==> src/rtl/load_store_unit.sv <==
// RV32I load/store initiator for a word-addressed, fixed-latency data memory.
// One outstanding request; faults are reported without issuing a memory access.
module load_store_unit #(
  parameter int unsigned MEM_BYTES = 1024,
  parameter int unsigned MEM_LAT   = 1
) (
  input  logic        clk,
  input  logic        rst,
  input  logic        req_valid,
  output logic        req_ready,
  input  logic        req_store,
  input  logic [2:0]  req_funct3,
  input  logic [31:0] req_addr,
  input  logic [31:0] req_wdata,
  output logic        resp_valid,
  output logic [31:0] resp_rdata,
  output logic [1:0]  resp_err,
  output logic        mem_en,
  output logic        mem_we,
  output logic [3:0]  mem_be,
  output logic [31:0] mem_addr,
  output logic [31:0] mem_wdata,
  input  logic [31:0] mem_rdata
);

  localparam int unsigned CntW = $clog2(MEM_LAT + 1);

  typedef enum logic [1:0] {StIdle, StAccess, StWait, StResp} state_t;

  state_t          state_q, state_d;
  logic            store_q, store_d;
  logic [2:0]      funct3_q, funct3_d;
  logic [31:0]     addr_q, addr_d;
  logic [31:0]     wdata_q, wdata_d;
  logic [CntW-1:0] cnt_q, cnt_d;
  logic [31:0]     rdata_q, rdata_d;
  logic [1:0]      err_q, err_d;

  logic        legal, misal, oob;
  logic [1:0]  fault_err;
  logic [7:0]  ld_byte;
  logic [15:0] ld_half;
  logic [31:0] ld_ext;
  logic        access;

  // Fault classification of the incoming request, highest priority first.
  always_comb begin
    if (req_store) legal = req_funct3 inside {3'b000, 3'b001, 3'b010};
    else           legal = req_funct3 inside {3'b000, 3'b001, 3'b010, 3'b100, 3'b101};
    misal = ((req_funct3[1:0] == 2'b01) && req_addr[0]) ||
            ((req_funct3[1:0] == 2'b10) && (req_addr[1:0] != 2'b00));
    oob   = req_addr >= 32'(MEM_BYTES);
    if (!legal)     fault_err = 2'b10;
    else if (misal) fault_err = 2'b01;
    else if (oob)   fault_err = 2'b11;
    else            fault_err = 2'b00;
  end

  always_comb begin
    ld_byte = mem_rdata[8*addr_q[1:0] +: 8];
    ld_half = mem_rdata[16*addr_q[1] +: 16];
    case (funct3_q)
      3'b000:  ld_ext = {{24{ld_byte[7]}}, ld_byte};
      3'b001:  ld_ext = {{16{ld_half[15]}}, ld_half};
      3'b100:  ld_ext = {24'h0, ld_byte};
      3'b101:  ld_ext = {16'h0, ld_half};
      default: ld_ext = mem_rdata;
    endcase
  end

  always_comb begin
    state_d  = state_q;
    store_d  = store_q;
    funct3_d = funct3_q;
    addr_d   = addr_q;
    wdata_d  = wdata_q;
    cnt_d    = cnt_q;
    rdata_d  = rdata_q;
    err_d    = err_q;
    unique case (state_q)
      StIdle: begin
        if (req_valid) begin
          store_d  = req_store;
          funct3_d = req_funct3;
          addr_d   = req_addr;
          wdata_d  = req_wdata;
          rdata_d  = 32'h0;
          err_d    = fault_err;
          state_d  = (fault_err != 2'b00) ? StResp : StAccess;
        end
      end
      StAccess: begin
        if (store_q) begin
          state_d = StResp;
        end else begin
          cnt_d   = CntW'(MEM_LAT);
          state_d = StWait;
        end
      end
      StWait: begin
        if (cnt_q == CntW'(1)) begin
          rdata_d = ld_ext;
          cnt_d   = '0;
          state_d = StResp;
        end else begin
          cnt_d = cnt_q - CntW'(1);
        end
      end
      StResp: state_d = StIdle;
    endcase
  end

  always_ff @(posedge clk or posedge rst) begin
    if (rst) begin
      state_q  <= StIdle;
      store_q  <= 1'b0;
      funct3_q <= 3'b0;
      addr_q   <= 32'h0;
      wdata_q  <= 32'h0;
      cnt_q    <= '0;
      rdata_q  <= 32'h0;
      err_q    <= 2'b00;
    end else begin
      state_q  <= state_d;
      store_q  <= store_d;
      funct3_q <= funct3_d;
      addr_q   <= addr_d;
      wdata_q  <= wdata_d;
      cnt_q    <= cnt_d;
      rdata_q  <= rdata_d;
      err_q    <= err_d;
    end
  end

  // Memory-side outputs are decoded from state so an async reset drops them at once.
  always_comb begin
    access     = (state_q == StAccess);
    req_ready  = (state_q == StIdle) && !rst;
    resp_valid = (state_q == StResp);
    resp_rdata = resp_valid ? rdata_q : 32'h0;
    resp_err   = resp_valid ? err_q : 2'b00;
    mem_en     = access;
    mem_we     = access && store_q;
    mem_addr   = access ? {addr_q[31:2], 2'b00} : 32'h0;
    mem_be     = 4'b0000;
    mem_wdata  = 32'h0;
    if (access) begin
      if (store_q) begin
        case (funct3_q[1:0])
          2'b00: begin
            mem_be    = 4'b0001 << addr_q[1:0];
            mem_wdata = {4{wdata_q[7:0]}};
          end
          2'b01: begin
            mem_be    = 4'b0011 << addr_q[1:0];
            mem_wdata = {2{wdata_q[15:0]}};
          end
          default: begin
            mem_be    = 4'b1111;
            mem_wdata = wdata_q;
          end
        endcase
      end else begin
        mem_be = 4'b1111;
      end
    end
  end

endmodule
==> config.mk <==
export PLATFORM = asap7
export DESIGN_NAME = load_store_unit
export DESIGN_NICKNAME = d
export VERILOG_FILES = /design/src/rtl/load_store_unit.sv
export SDC_FILE = /design/constraint.sdc
export NUM_CORES = 1
export LEC_CHECK = 0
export BUFFER_PORTS_ARGS = -buffer_cell BUFx2_ASAP7_75t_R
export CAP_MARGIN = 10
export CORE_MARGIN = 1.5
export CORE_UTILIZATION = 29
export CORNER = TC
export CTS_CLUSTER_SIZE = 30
export DETAILED_ROUTE_END_ITERATION = 7
export SYNTH_ARGS = -nofsm -noshare
export SYNTH_HDL_FRONTEND = slang
export SYNTH_SLANG_ARGS = --single-unit
==> constraint.sdc <==
# times in ps, capacitances in fF
create_clock -name clk -period 410 [get_ports clk]
set_input_delay 20.5 -clock clk [delete_from_list [all_inputs] [get_ports clk]]
set_output_delay 20.5 -clock clk [all_outputs]
set_load 1 [all_outputs]
==> flow_summary.toml, run 1 <==
[setup_path]
ff2ff_setup_slack_ps = 27
critPathArrivalTime_ps = 366
cp_data_required_time_ps = 390
path_class = "flop to primary output"
crit_path_start_kind = "flop"
crit_path_cell_trace = "INVx2, OR3x1, INVx3, OA211x2, BUFx2"
crit_path_end_kind = "primary output"
slowest_delay_ps = 94
slowest_stage = "DFFASRHQNx1"
crit_fanout = 25

[power]
peakVddDrop_v = 0.003755
powerDensity_nw_per_um2 = 13840
p_leak_nw = 95.07

[yosys]
synthCells = 625
synthDistinctLibCells = 37
ys_warn_count = 1
syn-cell-area_um2 = 88.27
ys_ff_latch = 105
syn_area_per_cell_um2 = 0.1412
ys_async_sr_fraction = 1.000
synth_seq_area_share = 0.4509
synth_ff_type = "DFFASRHQNx1"

[cells_and_area]
antenna_cells = 0
syn2layout_area_growth_pct = 46.27
fillerInstances = 1544
fin_util = 0.4297
final_cell_mix = "454 x BUFx2, 105 x DFFASRHQNx1, 105 x TIEHIx1"
fin_nets = 1260
mostFrequentLayoutCell = "BUFx2"
layout-drive-gt1-share = 0.5534

[global_routing]
grt_usage = 0.07420
grt_pass1_vias = 7571
grt_pass1_wl_mm = 3.923
grt_remaining_overflow = 0
grt_max_degree = 125

[timing]
worstMarginPinSlew_ps = 294.8
timing.final.crit_period_ps = 386.9
maxSlewViolCount = 0
fin_tns_setup_ps = 0
setup_violations = 0
slew-limit-headroom = 0.07878
fin_crit_sh = 0.9437
rsz0062_at_grt = "no"
finalHoldViolCount = 0
clock_skew_ps = 4.826
fmaxAchievable_mhz = 2585

[routing]
drt_iter0_markers = 224
post-route-drc-count = 0
antenna_left = 0
wl_mm = 2.631
avgRoutedWirePerCell_um = 2.040
dr_total_vias = 8115
drt_pass1_iterations = 4
via_per_inst = 6.291

[placement]
portBuffers = 206
hpwl_mm = 1.888
gp_congestion = 0.5819

[floorplanning]
ios = 209
start_util = 0.2938
fp.dieW_um = 20.45
die_y_um = 20.45
dieArea_um2 = 418.0
core_um2 = 300.5
fp-row-count = 64

[clock_network]
cts_tree = "built"
htree_num_levels = 3
clock-sinks = 105
clk_pin_slew_ps = 31
root_buffer = "BUFx4"
clkLatencyLatePin_ps = 69
numCtsBuffers = 9
cts_setup_buffers = 0
cts_buffer_depth = 2

[min_path]
min_path_type = "primary input to flop"

[outcome]
outcome = "complete, no violations"

[run]
max-cap-violations = 0
-- final cells by class --
| class | instances | area (um^2) | area share |
|---|---|---|---|
| clock inverter | 5 | 0.6853 | 0.005308 |
| multi-input combinational | 419 | 42.38 | 0.3283 |
| inverter | 50 | 2.260 | 0.01750 |
| tap | 128 | 3.732 | 0.02891 |
| sequential | 105 | 39.80 | 0.3083 |
| timing repair buffer | 465 | 34.50 | 0.2672 |
| clock buffer | 11 | 1.064 | 0.008244 |
| tie | 107 | 4.680 | 0.03625 |
-- where the power goes --
group	internal (mW)	switching, mW	leakage, nW
Combinational	0.522	0.453	74.2
Clock	0.0517	0.110	1.79
Sequential	0.515	0.136	19.1
-- path summary, 6_finish.rpt --
kind                                    start       endpoint  depth (start not counted)
worst min register to register     addr_q[26]     addr_q[26]                          2
worst max-delay path               state_q[1]  mem_wdata[10]                          5
worst max register to register     state_q[1]    wdata_q[17]                          6
max in group asynchronous                 rst     addr_q[12]                          5
worst min-delay path            req_wdata[20]    wdata_q[20]                          4
min in group asynchronous                 rst     addr_q[18]                          4
-- sequential cells by signal (all words and copies together) (netlist names) --
| register | cells |
|---|---|
| addr_q | 32 |
| err_q | 2 |
| state_q | 2 |
| rdata_q | 32 |
| funct3_q | 3 |
| store_q | 1 |
| wdata_q | 32 |
| cnt_q | 1 |
-- through the flow --
step | area [um^2] | hold slack (ps) | total power [mW] | std cells | worst slack, ps
3_5_place_dp | 109.4 | 47.76 | 1.559 | 1028 | 95.79
4_1_cts | 126.5 | -7.424 | 1.785 | 1254 | 12.88
3_3_place_gp | 109.4 | 47.74 | 1.555 | 1028 | 99.73
2_1_floorplan | 92.86 | 31.17 | 1.380 | 730 | 110.0
5_1_grt | 129.1 | 0.1543 | 1.864 | 1290 | 7.707
6_report | 129.1 | 3.936 | 1.787 | 1290 | 23.09
-- cell usage after synthesis, types with 2 or more instances --
| master | instances | area share |
|---|---|---|
| DFFASRHQNx1 | 105 | 0.45 |
| NAND2x1 | 81 | 0.080 |
| OA21x2 | 77 | 0.089 |
| NOR2x1 | 75 | 0.074 |
| INVx1 | 48 | 0.024 |
| BUFx2 | 45 | 0.037 |
| AO21x1 | 27 | 0.027 |
| OA211x2 | 26 | 0.034 |
| AO221x1 | 25 | 0.041 |
| OR2x2 | 23 | 0.023 |
| AND2x2 | 18 | 0.018 |
| AND3x1 | 18 | 0.018 |
| AO22x1 | 8 | 0.012 |
| AOI211x1 | 8 | 0.016 |
| AO222x2 | 7 | 0.014 |
| OR4x1 | 4 | 0.0046 |
| AO32x1 | 3 | 0.0040 |
| OR3x1 | 3 | 0.0030 |
| AND4x1 | 2 | 0.0023 |
| AOI21x1 | 2 | 0.0026 |
| BUFx6f | 2 | 0.0033 |
| INVx2 | 2 | 0.0013 |
| OR5x1 | 2 | 0.0026 |
-- worst max-delay path, delay by kind of cell (launching register included) --
family / cells / cell delay [ps]
simple gates: 1 / 56
flops: 1 / 94
compound gates: 1 / 53
buf+inv: 3 / 86
-- cell families after synthesis --
logic type | share of synthesized area
xor+xnor | 0.001817
flops | 0.4509
simple gates | 0.2327
buf+inv | 0.06789
compound gates | 0.2456
other cells | 0.0009911
-- per-layer routing --
layer / up-vias / track usage / wire length (um)
M2: 4389 / 0.1669 / 987
M6: 0 / 0 / 0
M3: 518 / 0.1431 / 1235
M4: 123 / 0.02908 / 274
M1: 3085 / - / -
M7: - / 0 / 0
M5: 0 / 0.02479 / 132
-- timing repair --
action,CTS,global route
gates resized for setup,0,1
setup endpoints to repair,0,16
hold buffers,210,36
hold endpoints to repair,158,41
No activity file was read; power rests on OpenSTA's default activity.
==> run 2, diff against run 1 <==
--- a/config.mk
+++ b/config.mk
@@ -12,6 +12,7 @@
 export CORNER = TC
 export CTS_CLUSTER_SIZE = 30
 export DETAILED_ROUTE_END_ITERATION = 7
+export PLACE_DENSITY = 0.48
 export SYNTH_ARGS = -nofsm -noshare
 export SYNTH_HDL_FRONTEND = slang
 export SYNTH_SLANG_ARGS = --single-unit
==> constraint.sdc (replaced) <==
# times in ps, capacitances in fF
create_clock -name clk -period 450 [get_ports clk]
set_input_delay 22.5 -clock clk [delete_from_list [all_inputs] [get_ports clk]]
set_output_delay 22.5 -clock clk [all_outputs]
set_load 1 [all_outputs]
==> flow_summary.toml, run 2 (same netlist as run 1, synthesis figures left out) <==
[routing]
post-route-drc-count = 0
wl_mm = 2.636
via_per_inst = 6.222
drt_iter0_markers = 235
antenna_left = 0
avgRoutedWirePerCell_um = 2.117
dr_total_vias = 7746
drt_pass1_iterations = 6

[setup_path]
path_class = "flop to primary output"
crit_path_end_kind = "primary output"
reg2reg_to = "rdata_q[30]"
cp_data_required_time_ps = 428
r2r-start = "addr_q[1]"
crit_path_start_kind = "flop"
crit_path_end = "mem_wdata[9]"
ff2ff_setup_slack_ps = 109
r2r_cells = 5
critPathArrivalTime_ps = 382
crit_path_start = "state_q[1]"
crit_fanout = 25

[clock_network]
root_buffer = "BUFx4"
post_cts_resized = 0
cts_setup_buffers = 0
hold_buffers = 192
cts_tree = "built"
clk_pin_slew_ps = 33
clock-sinks = 105
numCtsBuffers = 9
clkLatencyLatePin_ps = 69
htree_num_levels = 3
cts_buffer_depth = 2

[timing]
fmaxAchievable_mhz = 2474
clock_skew_ps = 5.722
worstMarginPinSlew_ps = 258.3
slew-limit-headroom = 0.1928
rsz0062_at_grt = "no"
fin_crit_sh = 0.8982
finalHoldViolCount = 0
timing.final.crit_period_ps = 404.2
fin_tns_setup_ps = 0
maxSlewViolCount = 0
setup_violations = 0

[placement]
hpwl_mm = 1.919
portBuffers = 206
dp.cells = 1024
dpl-instance-area_um2 = 108.8
gp_congestion = 0.5458

[cells_and_area]
syn2layout_area_growth_pct = 42.78
top_regs = "addr_q: 32 flops, rdata_q: 32 flops, wdata_q: 32 flops"
fin_area_um2 = 126.0
antenna_cells = 0
fin_cells = 1245
mostFrequentLayoutCell = "BUFx2"
final_cell_mix = "411 x BUFx2, 105 x DFFASRHQNx1, 105 x TIEHIx1"
layout-drive-gt1-share = 0.5354
fin_nets = 1215

[floorplanning]
dieArea_um2 = 418.0
fp-row-count = 64
fp.dieW_um = 20.45
core_um2 = 300.5
start_util = 0.2938
die_y_um = 20.45
ios = 209

[global_routing]
grt_max_degree = 95
globalRoute.busiestLayer = "M2"
globalRoutem3Util = 0.1411
use_m2 = 0.1691
grt_remaining_overflow = 0
grt_pass1_vias = 7347
grt_usage = 0.07429
use_m4 = 0.03096
grt_pass1_wl_mm = 3.911

[run]
max-cap-violations = 0

[power]
peakVddDrop_v = 0.003214
total_power_mw = 1.595
powerDensity_nw_per_um2 = 12660
p_leak_nw = 91.46

[outcome]
outcome = "complete, no violations"

[min_path]
min_path_type = "primary input to async pin"
-- run 2: cell count changes in the layout (fill, tap and decap cells not counted), sizes merged --
cell     previous run  this run
BUF               476       431
CKINVDC             1         2
INV                54        53
-- run 2: metrics by stage --
stage | util | hold WS [ps] | worst slack [ps]
after detailed placement | 0.3622 | 49.77 | 118.7
after floorplan | - | 33.17 | 148.0
after global routing | 0.4194 | 0.1365 | 27.48
after CTS | 0.4163 | 0.06724 | 47.04
after global placement | 0.3622 | 49.63 | 121.7
final | 0.4194 | 2.339 | 45.79
-- run 2: worst max-delay path, stage by stage, from the launching register on --
cell	delay, ps
DFFASRHQNx1	94
INVx2	21
OR3x1	54
INVx2	53
OA211x2	60
BUFx2	22
-- run 2: metal layers --
layer | vias to the layer above | routed length, um
M7 | - | 0
M6 | 0 | 0
M5 | 0 | 141
M4 | 112 | 249
M3 | 393 | 1186
M2 | 4246 | 1058
M1 | 2995 | -
-- run 2: worst min-delay path by stage --
stage	slack (ps)	endpoint
after floorplan	33	funct3_q[2]
after global placement	50	addr_q[6]
after detailed placement	50	wdata_q[28]
after CTS	0.07	addr_q[8]
after global routing	0.1	addr_q[23]
final	2	addr_q[23]
-- run 2: area by class of cell --
cell class / count / area [um^2]
tie cells: 107 / 4.680
clock buffers: 11 / 1.298
fillers: 1632 / 174.4
flip-flops and latches: 105 / 39.80
inverters: 50 / 2.245
clock inverters: 5 / 0.9623
repair buffers: 420 / 30.92
multi-input cells: 419 / 42.38
well taps: 128 / 3.732
-- run 2: where the power goes --
part / internal [mW] / switching (mW) / leakage (nW)
combinational: 0.439 / 0.390 / 70.0
sequential: 0.469 / 0.133 / 19.1
clock: 0.0609 / 0.103 / 2.30
